**src/rtl/aes_output_buffer_if.sv**
```systemverilog
// aes_output_buffer_if: block capture from the AES pipeline and 32-bit word drain to the consumer
interface aes_output_buffer_if #(parameter int DEPTH = 4);
    logic [127:0]           i_data;
    logic                   i_data_done;
    logic                   o_full;
    logic [31:0]            o_word;
    logic                   o_word_valid;
    logic                   i_word_ready;
    logic                   o_word_last;
    logic [$clog2(DEPTH):0] o_count;
    logic                   i_clear;
    modport master (
        output i_data, i_data_done, i_word_ready, i_clear,
        input  o_full, o_word, o_word_valid, o_word_last, o_count
    );
    modport slave (
        input  i_data, i_data_done, i_word_ready, i_clear,
        output o_full, o_word, o_word_valid, o_word_last, o_count
    );
endinterface

```
**src/rtl/aes_output_buffer.sv**
```systemverilog
// aes_output_buffer: circular buffer of decrypted 128-bit blocks drained MS-word-first as 32-bit words
module aes_output_buffer #(
    parameter int DEPTH = 4
) (
    input logic               clk,
    input logic               rst,
    aes_output_buffer_if.slave bus
);
    localparam int AW = $clog2(DEPTH);
    logic [127:0] mem [DEPTH];
    logic [AW-1:0] wr_ptr, rd_ptr;
    logic [AW:0]   count;
    logic [1:0]    idx;
    logic          capture, xfer, pop;
    // o_full comes from registered count only, so the stall has no input-to-output path
    assign bus.o_full       = count == (AW+1)'(DEPTH);
    assign bus.o_word_valid = count != '0;
    assign bus.o_word_last  = bus.o_word_valid & (idx == 2'd3);
    assign bus.o_count      = count;
    assign bus.o_word       = mem[rd_ptr][{~idx, 5'd0} +: 32];
    assign capture          = bus.i_data_done & ~bus.o_full & ~bus.i_clear;
    assign xfer             = bus.o_word_valid & bus.i_word_ready & ~bus.i_clear;
    assign pop              = xfer & (idx == 2'd3);
    always_ff @(posedge clk) begin
        if (capture) mem[wr_ptr] <= bus.i_data;
    end
    always_ff @(posedge clk or posedge rst) begin
        if (rst) begin
            wr_ptr <= '0;
            rd_ptr <= '0;
            count  <= '0;
            idx    <= '0;
        end else if (bus.i_clear) begin
            wr_ptr <= '0;
            rd_ptr <= '0;
            count  <= '0;
            idx    <= '0;
        end else begin
            if (capture) wr_ptr <= wr_ptr + 1'b1;
            if (pop) rd_ptr <= rd_ptr + 1'b1;
            if (xfer) idx <= idx + 2'd1;
            count <= count + (AW+1)'(capture) - (AW+1)'(pop);
        end
    end
endmodule

```
**src/flat_wrapper.sv**
```systemverilog
// flat-port wrapper written by rule: the top's interface ports become plain ports
module aes_output_buffer_flat 
#(
    parameter int DEPTH = 4
)
  (clk, rst, bus_i_data, bus_i_data_done, bus_i_word_ready, bus_i_clear, bus_o_full, bus_o_word, bus_o_word_valid, bus_o_word_last, bus_o_count);
  aes_output_buffer_if #(.DEPTH(DEPTH)) bus_i ();
  input logic clk;
  input logic rst;
  input wire logic [$bits(bus_i.i_data)-1:0] bus_i_data;
  input wire logic [$bits(bus_i.i_data_done)-1:0] bus_i_data_done;
  input wire logic [$bits(bus_i.i_word_ready)-1:0] bus_i_word_ready;
  input wire logic [$bits(bus_i.i_clear)-1:0] bus_i_clear;
  output wire logic [$bits(bus_i.o_full)-1:0] bus_o_full;
  output wire logic [$bits(bus_i.o_word)-1:0] bus_o_word;
  output wire logic [$bits(bus_i.o_word_valid)-1:0] bus_o_word_valid;
  output wire logic [$bits(bus_i.o_word_last)-1:0] bus_o_word_last;
  output wire logic [$bits(bus_i.o_count)-1:0] bus_o_count;
  assign bus_i.i_data = bus_i_data;
  assign bus_i.i_data_done = bus_i_data_done;
  assign bus_i.i_word_ready = bus_i_word_ready;
  assign bus_i.i_clear = bus_i_clear;
  assign bus_o_full = bus_i.o_full;
  assign bus_o_word = bus_i.o_word;
  assign bus_o_word_valid = bus_i.o_word_valid;
  assign bus_o_word_last = bus_i.o_word_last;
  assign bus_o_count = bus_i.o_count;
  aes_output_buffer #(.DEPTH(DEPTH)) u_core (.clk(clk), .rst(rst), .bus(bus_i));
endmodule
```
**config.mk**
```make
export PLATFORM = ihp-sg13g2
export DESIGN_NAME = aes_output_buffer_flat
export DESIGN_NICKNAME = d
export VERILOG_FILES = /design/src/rtl/aes_output_buffer_if.sv /design/src/rtl/aes_output_buffer.sv /design/src/flat_wrapper.sv
export SDC_FILE = /design/constraint.sdc
export NUM_CORES = 1
export LEC_CHECK = 0
export CAP_MARGIN = 10
export CORE_MARGIN = 22
export CORE_UTILIZATION = 43
export CTS_BUF_LIST = sg13g2_buf_16
export CTS_CLUSTER_SIZE = 6
export DETAILED_ROUTE_END_ITERATION = 16
export DONT_BUFFER_PORTS = 1
export GPL_TIMING_DRIVEN = 0
export PLACE_DENSITY = 0.62
export SLEW_MARGIN = 20
export SYNTH_ARGS = -nofsm -noshare
export SYNTH_HDL_FRONTEND = slang
export SYNTH_SLANG_ARGS = --single-unit
```
**constraint.sdc**
```tcl
create_clock -name clk -period 3.2 [get_ports clk]
set_clock_uncertainty 0.05 [all_clocks]
set_input_delay 0.16 -clock clk [delete_from_list [all_inputs] [get_ports clk]]
set_output_delay 0.16 -clock clk [all_outputs]
set_load 0.03 [all_outputs]
```
Word level (Yosys, flattened, before mapping)
Memories as Yosys holds them, arrays and structs flattened.
Cells that the tools add are included.
{"block": "word_totals", "regBits": 9, "wordCells": 35, "input_bits": 133, "ramBits": 512, "mem_count": 1, "output_inout_bits": 38}
{"memory": "u_core.mem", "depth": 4, "word_bits": 128, "read_ports": 1, "rd_ports_with_merged_regs": 0, "wr": 1, "line": "aes_output_buffer.sv:10", "text": "logic [127:0] mem [DEPTH];"}
{"block": "op_classes", "addsub": 5, "muxes": 9, "n_reduce_logical": 4, "eq_ne": 2, "bitwise_logic": 9, "n_shift": 1}
{"operator": "128-bit by 8-bit variable part select with 32-bit output", "count": 1}
{"operator": "2-bit 2-to-1 mux", "count": 6}
{"operator": "2-bit by 1-bit adder with 2-bit output (second input constant)", "count": 3}
{"operator": "1-bit AND", "count": 6}
{"operator": "2-bit nonzero test", "count": 3}
{"operator": "3-bit by 1-bit adder with 3-bit output", "count": 1}
{"operator": "3-bit equality test (second input constant)", "count": 1}
{"operator": "3-bit 2-to-1 mux", "count": 1}
{"operator": "3-bit nonzero test", "count": 1}
{"operator": "3-bit by 1-bit subtractor with 3-bit output", "count": 1}
{"operator": "2-bit equality test (second input constant)", "count": 1}
{"operator": "1-bit 2-to-1 mux", "count": 2}
{"operator": "1-bit NOT", "count": 2}
{"operator": "2-bit NOT", "count": 1}

Depth between registers and ports, before layout
Gate-level depths: netlist of run 1.
{"block": "depth", "depth_word": 7, "mapped_depth": 9, "depth_no_buf": 4}

Least setup slack after synthesis of run 1
Ideal clock, no wire load.
{"block": "synth_path", "kind": "reg-to-reg", "startpoint": "register u_core.count[0], in the netlist u_core.bus.o_count[0]", "endpoint": "memory u_core.mem[0][0]", "stages_incl_launch_ff": 10, "period_less_slack_ps": 1373, "arrival_time_ps": 1202, "path_buffers": 5, "required_ps": 3028, "path_slack_ps": 1827, "cell_sequence": "dfrbpq_1 > buf_8 > or2_2 > buf_8 > nor2_2 > nor4_2 > buf_8 > buf_16 > buf_16 > mux2_1"}
{"block": "synth_via", "elab_chain_len": 6}
{"item": "from (decl)", "line": "aes_output_buffer.sv:12", "text": "logic [AW:0] count;"}
{"item": "from (signal assigned)", "line": "aes_output_buffer.sv:42", "text": "count <= count + (AW+1)'(capture) - (AW+1)'(pop);"}
{"item": "3-bit equality test", "line": "aes_output_buffer.sv:16", "text": "assign bus.o_full = count == (AW+1)'(DEPTH);"}
{"item": "named net bus_o_full", "line": "flat_wrapper.sv:14", "text": "output wire logic [$bits(bus_i.o_full)-1:0] bus_o_full;"}
{"item": "1-bit NOT", "line": "aes_output_buffer.sv:21", "text": "assign capture = bus.i_data_done & ~bus.o_full & ~bus.i_clear;"}
{"item": "1-bit AND (2 in series)", "line": "aes_output_buffer.sv:21"}
{"item": "1-bit 2-to-1 mux", "line": "aes_output_buffer.sv:25", "text": "if (capture) mem[wr_ptr] <= bus.i_data;"}
{"item": "1-bit 2-to-1 mux (not written as such)", "line": "aes_output_buffer.sv:25"}
{"item": "to (decl)", "line": "aes_output_buffer.sv:10"}
The timed path passes the listed nets, and every way through them passes these cells.

Worst setup path in the final report of run 1
{"block": "layout_path", "startpoint": "register u_core.rd_ptr[1]", "endpoint": "output bus_o_word[20]"}
{"block": "layout_via", "elab_chain_len": 2}
{"item": "from (decl)", "line": "aes_output_buffer.sv:11", "text": "logic [AW-1:0] wr_ptr, rd_ptr;"}
{"item": "from (signal assigned)", "line": "aes_output_buffer.sv:40", "text": "if (pop) rd_ptr <= rd_ptr + 1'b1;"}
{"item": "memory read 4 x 128 bit"}
{"item": "128-bit by 8-bit variable part select with 32-bit output", "line": "aes_output_buffer.sv:20", "text": "assign bus.o_word = mem[rd_ptr][{~idx, 5'd0} +: 32];"}
{"item": "to (decl)", "line": "flat_wrapper.sv:15", "text": "output wire logic [$bits(bus_i.o_word)-1:0] bus_o_word;"}
Every way passes these cells.

==> impl_results.html, run 1 <==
<table>
<tr><th>Metric</th><th>Value</th></tr>
<tr><th colspan="2">Setup path</th></tr>
<tr><td>Crit path kind</td><td>reg2out</td></tr>
<tr><td>Startpoint kind of the worst setup timing path</td><td>flop</td></tr>
<tr><td>Arrival time at the worst endpoint</td><td>2360 ps</td></tr>
<tr><td>Maximum fanout along the worst path</td><td>8</td></tr>
<tr><td>Buf/Inv on CP</td><td>5</td></tr>
<tr><td>Type of destination of the critical path</td><td>output pin</td></tr>
<tr><td>Most frequent CP cell</td><td>buf_2</td></tr>
<tr><td>Max incr delay on CP</td><td>330 ps</td></tr>
<tr><td>R2r setup slk</td><td>750 ps</td></tr>
<tr><td>Standard cell with the maximum stage delay on the critical path</td><td>nand2_1</td></tr>
<tr><td>Dominant delay contributor by cell family on the critical path</td><td>buffers and inverters</td></tr>
<tr><td>Critical path, cell by cell</td><td>buf_2 &gt; buf_2 &gt; buf_1 &gt; buf_2 &gt; buf_1 &gt; mux4_1 &gt; a22oi_1 &gt; nand2_1</td></tr>
<tr><td>Crit path required time</td><td>2990 ps</td></tr>
<tr><th colspan="2">Timing</th></tr>
<tr><td>Max-slew violation count</td><td>0</td></tr>
<tr><td>Share of the clock period used by the worst path after layout</td><td>80.2%</td></tr>
<tr><td>Final Hold Viols</td><td>0</td></tr>
<tr><td>Final count of negative-setup-slack endpoints</td><td>0</td></tr>
<tr><td>Worst max-slew margin expressed relative to the limit</td><td>76.9%</td></tr>
<tr><td>Number of max-fanout violations in the final report</td><td>1</td></tr>
<tr><td>Clock period minus worst slack</td><td>2570 ps</td></tr>
<tr><td>Transition time at the pin with the least slew margin</td><td>578 ps</td></tr>
<tr><td>Min Hold Slack</td><td>172 ps</td></tr>
<tr><td>Unrepaired setup endpoints after global routing</td><td>false</td></tr>
<tr><td>Highest attainable clock frequency</td><td>390 MHz</td></tr>
<tr><td>Setup TNS after final layout</td><td>0 ps</td></tr>
<tr><th colspan="2">CTS</th></tr>
<tr><td>Clock transition at the registers of the reported paths</td><td>20 ps</td></tr>
<tr><td>Number of sinks handled by clock tree synthesis</td><td>521</td></tr>
<tr><td>Maximum root-to-sink buffer count</td><td>3</td></tr>
<tr><td>CTS HTree Levels</td><td>4</td></tr>
<tr><td>Clk Latency, worst-skew pair</td><td>350 ps</td></tr>
<tr><td>Number of gates given a new drive strength after cts</td><td>0</td></tr>
<tr><td>Root buffer selected by CTS</td><td>buf_16</td></tr>
<tr><td>Clock buffer count from CTS</td><td>104</td></tr>
<tr><td>TritonCTS clock tree</td><td>built</td></tr>
<tr><th colspan="2">Hold path</th></tr>
<tr><td>Hold/Removal Path Class</td><td>in2reg</td></tr>
<tr><th colspan="2">Placed design</th></tr>
<tr><td>Count of port buffers added during placement</td><td>0</td></tr>
<tr><td>DP HPWL</td><td>70.5 mm</td></tr>
<tr><td>Final GP Congestion</td><td>0.512</td></tr>
<tr><th colspan="2">Pwr</th></tr>
<tr><td>Overall power of the completed layout</td><td>21600 µW</td></tr>
<tr><td>Static leakage</td><td>3.37 µW</td></tr>
<tr><td>Maximum ir drop on the vdd rail</td><td>9080 µV</td></tr>
<tr><td>Power density normalized to cell area</td><td>387 mW/mm²</td></tr>
<tr><th colspan="2">Yosys</th></tr>
<tr><td>Yosys top cell by area</td><td>dfrbpq_1</td></tr>
<tr><td>Largest family of logic cells by synthesized area</td><td>multiplexers</td></tr>
<tr><td>Area fraction in compound gates after synthesis</td><td>1.97%</td></tr>
<tr><td>Fraction of synthesized area in multiplexers</td><td>32.1%</td></tr>
<tr><td>Share of synthesized cell area in and, or, nand and nor gates</td><td>1.36%</td></tr>
<tr><td>Instance count of the mapped netlist</td><td>1446</td></tr>
<tr><td>Cell area after synthesis</td><td>0.0442 mm²</td></tr>
<tr><td>Unique cell type count in the Yosys netlist</td><td>32</td></tr>
<tr><td>Share of the synthesized area in the top cell type</td><td>57.8%</td></tr>
<tr><td>Cell types with the largest area share after synthesis</td><td>dfrbpq_1, mux2_1, mux4_1</td></tr>
<tr><td>Synthesis-stage register bit count</td><td>521</td></tr>
<tr><td>Ys Warns</td><td>1</td></tr>
<tr><td>Average cell area after synthesis</td><td>30.5 µm²</td></tr>
<tr><td>Portion of the post-synthesis area used by sequential elements</td><td>57.8%</td></tr>
<tr><td>Fraction of synthesized cell area in xor and xnor cells</td><td>0.164%</td></tr>
<tr><th colspan="2">Layout</th></tr>
<tr><td>Share of post-route cells with drive strength above 1</td><td>9.26%</td></tr>
<tr><td>Most common library cell in the layout ignoring fill and taps</td><td>dfrbpq_1</td></tr>
<tr><td>Fin nets</td><td>2424</td></tr>
<tr><td>Area grow syn2layout</td><td>26.5%</td></tr>
<tr><td>Count of inserted antenna diode cells</td><td>0</td></tr>
<tr><td>Commonest cells after routing, fill and taps aside</td><td>dfrbpq_1, mux2_1, tiehi, buf_16, dlygate4sd3_1</td></tr>
<tr><th colspan="2">Run status</th></tr>
<tr><td>Violations in the final reports</td><td>max-fanout violations</td></tr>
<tr><td>Outcome</td><td>complete, but fails checks</td></tr>
<tr><th colspan="2">Global routing</th></tr>
<tr><td>Antenna violations before repair</td><td>0</td></tr>
<tr><td>First-pass GRT wire length</td><td>130 mm</td></tr>
<tr><td>Global-route usage over all layers</td><td>8.92%</td></tr>
<tr><td>Remaining global-route overflow</td><td>0</td></tr>
<tr><td>Number of global-route vias before repair</td><td>15400</td></tr>
<tr><td>Pin count of the biggest net entering global routing</td><td>17</td></tr>
<tr><th colspan="2">Floorplanning</th></tr>
<tr><td>Number of tap cells inserted</td><td>0</td></tr>
<tr><td>Overall die height</td><td>364 µm</td></tr>
<tr><td>Die X</td><td>364 µm</td></tr>
<tr><td>Die Outline Area</td><td>0.133 mm²</td></tr>
<tr><td>Site row count</td><td>84</td></tr>
<tr><td>Initial cell density of the core</td><td>43.4%</td></tr>
<tr><td>Standard cell core area</td><td>0.102 mm²</td></tr>
<tr><td>Ports</td><td>171</td></tr>
<tr><th colspan="2">Routing</th></tr>
<tr><td>Violation count after the first detailed-route iteration</td><td>632</td></tr>
<tr><td>First drt pass iteration count</td><td>5</td></tr>
<tr><td>Number of nets with antenna violations after routing</td><td>0</td></tr>
<tr><td>Total DRC errors in the routed layout</td><td>0</td></tr>
<tr><td>Total wire length</td><td>90.9 mm</td></tr>
<tr><td>Routed wire length per instance</td><td>39.5 µm</td></tr>
<tr><td>Vias per Instance</td><td>6.07</td></tr>
<tr><td>DR vias</td><td>14000</td></tr>
<tr><th colspan="2">Run</th></tr>
<tr><td>Max Cap Violations</td><td>0</td></tr>
</table>
state kept, by name, indices dropped and copies added (netlist names):
name / count
u_core.mem: 512
u_core.bus.o_count: 3
u_core.idx: 2
u_core.rd_ptr: 2
u_core.wr_ptr: 2
stage by stage:
stage               utilization, %  setup slack [ps]  cell area [µm²]  cells
detailed placement            47.8               728            48600   2053
floorplan                        -              1830            47900   1957
CTS                           54.9               477            55800   2297
global route                  54.9               314            55900   2299
finish                        54.9               634            55900   2299
global placement              47.1              1230            47900   1957
worst register-to-register path: stages, from the launching register on:
cell	delay (ps)
dfrbpq_1	300
buf_8	130
buf_1	150
or2_2	140
buf_8	70
nor2_2	80
nor4_2	170
buf_8	140
buf_16	80
buf_1	320
buf_16	170
buf_1	280
mux2_1	230
final cells by class:
type / count / area, µm²
buffer: 120 / 2880
clock buffer: 113 / 5130
clock inverter: 1 / 5.44
fill: 4968 / 45800
inverter: 7 / 39.9
multi-input combinational: 797 / 15700
sequential: 521 / 25500
tie: 512 / 3720
timing repair buffer: 228 / 2850
logic make-up after synthesis:
group           after synthesis
mux                         640
flops                       521
xor+xnor                      5
simple gates                 71
other cells                   1
buf+inv                     127
compound gates               81
cells in the mapped netlist, drive strengths merged:
master	instances
nand3b	1
nand2	35
nand2b	4
buf	120
dfrbpq	521
nor2	9
nor2b	3
a21oi	6
or3	2
nor4	1
or2	1
o21ai	7
xnor2	1
tiehi	1
and2	4
a22oi	65
inv	7
nand4	2
nand3	7
xor2	4
mux2	512
mux4	128
nor3	2
a221oi	3
per-layer routing:
metal / vias to the layer above / GRT usage [%] / wire length, µm
Metal1: 7208 / - / -
Metal3: 166 / 15.1 / 42200
Metal2: 6580 / 21.0 / 47400
Metal5: - / 0 / 0
Metal4: 0 / 0.166 / 1320
worst paths after layout:
check | end | from | depth (start not counted)
max | bus_o_word[20] | u_core.rd_ptr[1] | 8
min | u_core.mem[0][95] | bus_i_data_done | 5
max reg2reg | u_core.mem[0][88] | u_core.bus.o_count[0] | 12
min reg2reg | u_core.mem[3][85] | u_core.mem[3][85] | 1
max in group asynchronous | u_core.rd_ptr[0] | rst | 3
min in group asynchronous | u_core.bus.o_count[2] | rst | 2
repair_timing:
| item | CTS | global route |
|---|---|---|
| endpoints found under the hold margin | 514 | 3 |
| hold buffers | 130 | 2 |
| setup buffers | 0 | 0 |
where the power goes:
part	internal (µW)	total [µW]	switching, µW
registers	11300	11900	621
clock network	5110	7330	2220
logic	1460	2370	907
total	17900	21600	3750
Power figures use the tool's default switching activity.
==> run 2, diff against run 1 <==
==> constraint.sdc (replaced) <==
create_clock -name clk -period 2.4 [get_ports clk]
set_clock_uncertainty 0.05 [all_clocks]
set_input_delay 0.12 -clock clk [delete_from_list [all_inputs] [get_ports clk]]
set_output_delay 0.12 -clock clk [all_outputs]
set_load 0.03 [all_outputs]
==> run 2 against run 1 <==
The flow still finishes with violations (max-fanout violations). Via count decreased by 0.15%. Sequential power increased by 34%. Die area unchanged.
==> impl_results.html, run 2 (same netlist as run 1, synthesis figures left out) <==
<table>
<tr><th>Metric</th><th>Value</th></tr>
<tr><th colspan="2">Run status</th></tr>
<tr><td>Outcome</td><td>complete, but fails checks</td></tr>
<tr><td>Violations in the final reports</td><td>max-fanout violations</td></tr>
<tr><th colspan="2">Setup path</th></tr>
<tr><td>Arrival time at the worst endpoint</td><td>2030 ps</td></tr>
<tr><td>Max incr delay on CP</td><td>460 ps</td></tr>
<tr><td>Dominant delay contributor by cell family on the critical path</td><td>buffers and inverters</td></tr>
<tr><td>Buf/Inv on CP</td><td>3</td></tr>
<tr><td>Standard cell with the maximum stage delay on the critical path</td><td>buf_1</td></tr>
<tr><td>Maximum fanout along the worst path</td><td>8</td></tr>
<tr><td>Critical path, cell by cell</td><td>buf_4 &gt; buf_2 &gt; buf_1 &gt; mux4_1 &gt; a22oi_1 &gt; nand2_1</td></tr>
<tr><td>Crit path kind</td><td>reg2out</td></tr>
<tr><td>Startpoint kind of the worst setup timing path</td><td>flop</td></tr>
<tr><td>Type of destination of the critical path</td><td>output pin</td></tr>
<tr><td>Crit path required time</td><td>2230 ps</td></tr>
<tr><th colspan="2">Global routing</th></tr>
<tr><td>Remaining global-route overflow</td><td>0</td></tr>
<tr><td>Pin count of the biggest net entering global routing</td><td>17</td></tr>
<tr><td>Number of global-route vias before repair</td><td>15400</td></tr>
<tr><td>First-pass GRT wire length</td><td>130 mm</td></tr>
<tr><td>Antenna violations before repair</td><td>0</td></tr>
<tr><td>Global-route usage over all layers</td><td>8.92%</td></tr>
<tr><th colspan="2">Layout</th></tr>
<tr><td>Fin nets</td><td>2424</td></tr>
<tr><td>Most common library cell in the layout ignoring fill and taps</td><td>dfrbpq_1</td></tr>
<tr><td>Commonest cells after routing, fill and taps aside</td><td>dfrbpq_1, mux2_1, tiehi, buf_16, dlygate4sd3_1</td></tr>
<tr><td>Count of inserted antenna diode cells</td><td>0</td></tr>
<tr><td>Number of fill cells in the layout</td><td>4972</td></tr>
<tr><td>Largest register FFs</td><td>512</td></tr>
<tr><td>Area grow syn2layout</td><td>26.7%</td></tr>
<tr><td>Share of post-route cells with drive strength above 1</td><td>10.7%</td></tr>
<tr><td>Register with the most flip-flops</td><td>u_core.mem</td></tr>
<tr><td>Post-Layout Cell Count</td><td>2299</td></tr>
<tr><td>Area of all placed cells without fillers</td><td>0.0560 mm²</td></tr>
<tr><th colspan="2">Placed design</th></tr>
<tr><td>Worst setup slack after placement</td><td>-71.5 ps</td></tr>
<tr><td>Count of port buffers added during placement</td><td>0</td></tr>
<tr><td>Final GP Congestion</td><td>0.512</td></tr>
<tr><td>DP HPWL</td><td>70.5 mm</td></tr>
<tr><td>Instance area at placement</td><td>0.0486 mm²</td></tr>
<tr><td>Post-placement cell count</td><td>2053</td></tr>
<tr><th colspan="2">Timing</th></tr>
<tr><td>Min Hold Slack</td><td>134 ps</td></tr>
<tr><td>Final Hold Viols</td><td>0</td></tr>
<tr><td>Number of max-fanout violations in the final report</td><td>1</td></tr>
<tr><td>Unrepaired setup endpoints after global routing</td><td>false</td></tr>
<tr><td>Share of the clock period used by the worst path after layout</td><td>91.8%</td></tr>
<tr><td>Transition time at the pin with the least slew margin</td><td>558 ps</td></tr>
<tr><td>Highest attainable clock frequency</td><td>454 MHz</td></tr>
<tr><td>Final setup margin</td><td>197 ps</td></tr>
<tr><td>Max-slew violation count</td><td>0</td></tr>
<tr><td>Worst max-slew margin expressed relative to the limit</td><td>77.8%</td></tr>
<tr><td>Clock period minus worst slack</td><td>2200 ps</td></tr>
<tr><td>Final count of negative-setup-slack endpoints</td><td>0</td></tr>
<tr><th colspan="2">Routing</th></tr>
<tr><td>Vias per Instance</td><td>6.06</td></tr>
<tr><td>Total DRC errors in the routed layout</td><td>0</td></tr>
<tr><td>Number of nets with antenna violations after routing</td><td>0</td></tr>
<tr><td>Routed wire length per instance</td><td>39.5 µm</td></tr>
<tr><td>First drt pass iteration count</td><td>4</td></tr>
<tr><td>Violation count after the first detailed-route iteration</td><td>654</td></tr>
<tr><td>DR vias</td><td>13900</td></tr>
<tr><td>Total wire length</td><td>90.9 mm</td></tr>
<tr><th colspan="2">Pwr</th></tr>
<tr><td>Maximum ir drop on the vdd rail</td><td>12100 µV</td></tr>
<tr><td>Power density normalized to cell area</td><td>515 mW/mm²</td></tr>
<tr><td>Static leakage</td><td>3.36 µW</td></tr>
<tr><td>Overall power of the completed layout</td><td>28800 µW</td></tr>
<tr><th colspan="2">Floorplanning</th></tr>
<tr><td>Die X</td><td>364 µm</td></tr>
<tr><td>Ports</td><td>171</td></tr>
<tr><td>Overall die height</td><td>364 µm</td></tr>
<tr><td>Site row count</td><td>84</td></tr>
<tr><td>Die Outline Area</td><td>0.133 mm²</td></tr>
<tr><td>Initial cell density of the core</td><td>43.4%</td></tr>
<tr><td>Standard cell core area</td><td>0.102 mm²</td></tr>
<tr><td>Number of tap cells inserted</td><td>0</td></tr>
<tr><th colspan="2">Hold path</th></tr>
<tr><td>Hold/Removal Path Class</td><td>in2reg</td></tr>
<tr><th colspan="2">CTS</th></tr>
<tr><td>Clock buffer count from CTS</td><td>104</td></tr>
<tr><td>TritonCTS clock tree</td><td>built</td></tr>
<tr><td>CTS HTree Levels</td><td>4</td></tr>
<tr><td>Root buffer selected by CTS</td><td>buf_16</td></tr>
<tr><td>Maximum root-to-sink buffer count</td><td>3</td></tr>
<tr><td>Clk Latency, worst-skew pair</td><td>350 ps</td></tr>
<tr><td>Number of sinks handled by clock tree synthesis</td><td>521</td></tr>
<tr><td>Setup fix buffers added after clock tree synthesis</td><td>0</td></tr>
<tr><td>Clock transition at the registers of the reported paths</td><td>20 ps</td></tr>
<tr><th colspan="2">Run</th></tr>
<tr><td>Max Cap Violations</td><td>0</td></tr>
</table>
[run 2: changes by cell type in the layout (fill, tap and decap cells not counted)]
cell	previous run	this run
buf_4	21	24
buf_2	19	38
nand2_1	35	24
buf_1	122	100
nand2_2	0	11
[run 2: final cells by class]
cell class,instances,area (µm²),share of cell area (%)
Inverter,7,39.9,0.0713
Clock buffer,113,5130,9.16
Sequential cell,521,25500,45.6
Timing Repair Buffer,228,2910,5.20
Clock inverter,1,5.44,0.00973
Multi-Input combinational cell,797,15800,28.2
Buffer,120,2880,5.14
Tie cell,512,3720,6.64
[run 2: power breakdown]
part,switching [µW],internal [µW]
logic,1210,1950
registers,829,15100
clock network,2960,6820
[run 2: final timing paths]
kind | from | cells after the start | slack (ps) | end
max | u_core.rd_ptr[0] | 6 | 200 | bus_o_word[2]
min | bus_i_data_done | 5 | 130 | u_core.mem[0][95]
max reg2reg | u_core.bus.o_count[1] | 11 | 210 | u_core.mem[3][117]
min reg2reg | u_core.mem[3][85] | 1 | 260 | u_core.mem[3][85]
max in group asynchronous | rst | 3 | 1660 | u_core.rd_ptr[0]
min in group asynchronous | rst | 2 | 300 | u_core.bus.o_count[2]
[run 2: what timing repair did]
item / 4_1_cts / 5_1_grt
endpoints found under the setup margin: 39 / 43
endpoints found under the hold margin: 517 / 1
pin swaps: 0 / 4
gates cloned: 0 / 0
hold buffers: 131 / 1
gates resized for setup: 20 / 16
[run 2: worst register-to-register path, stage by stage, from the launching register on]
cell,delay (ps)
dfrbpq_1,280
buf_8,130
buf_1,130
nor2_1,100
a21oi_2,90
nand3_1,60
buf_4,130
buf_16,90
buf_1,300
buf_8,170
buf_1,290
mux2_1,240
[run 2: metrics by stage]
stage                     util (%)  setup TNS [ps]
after floorplan                  -               0
after global placement        47.1               0
after detailed placement      47.8            -961
after CTS                     55.0               0
after global routing          55.0               0
final                         55.0               0
[run 2: metal layers]
metal	track usage, %	up-vias	wire (µm)
Metal1	-	7203	-
Metal2	21.0	6548	46800
Metal3	15.1	182	42200
Metal4	0.169	0	1900
Metal5	0	-	0
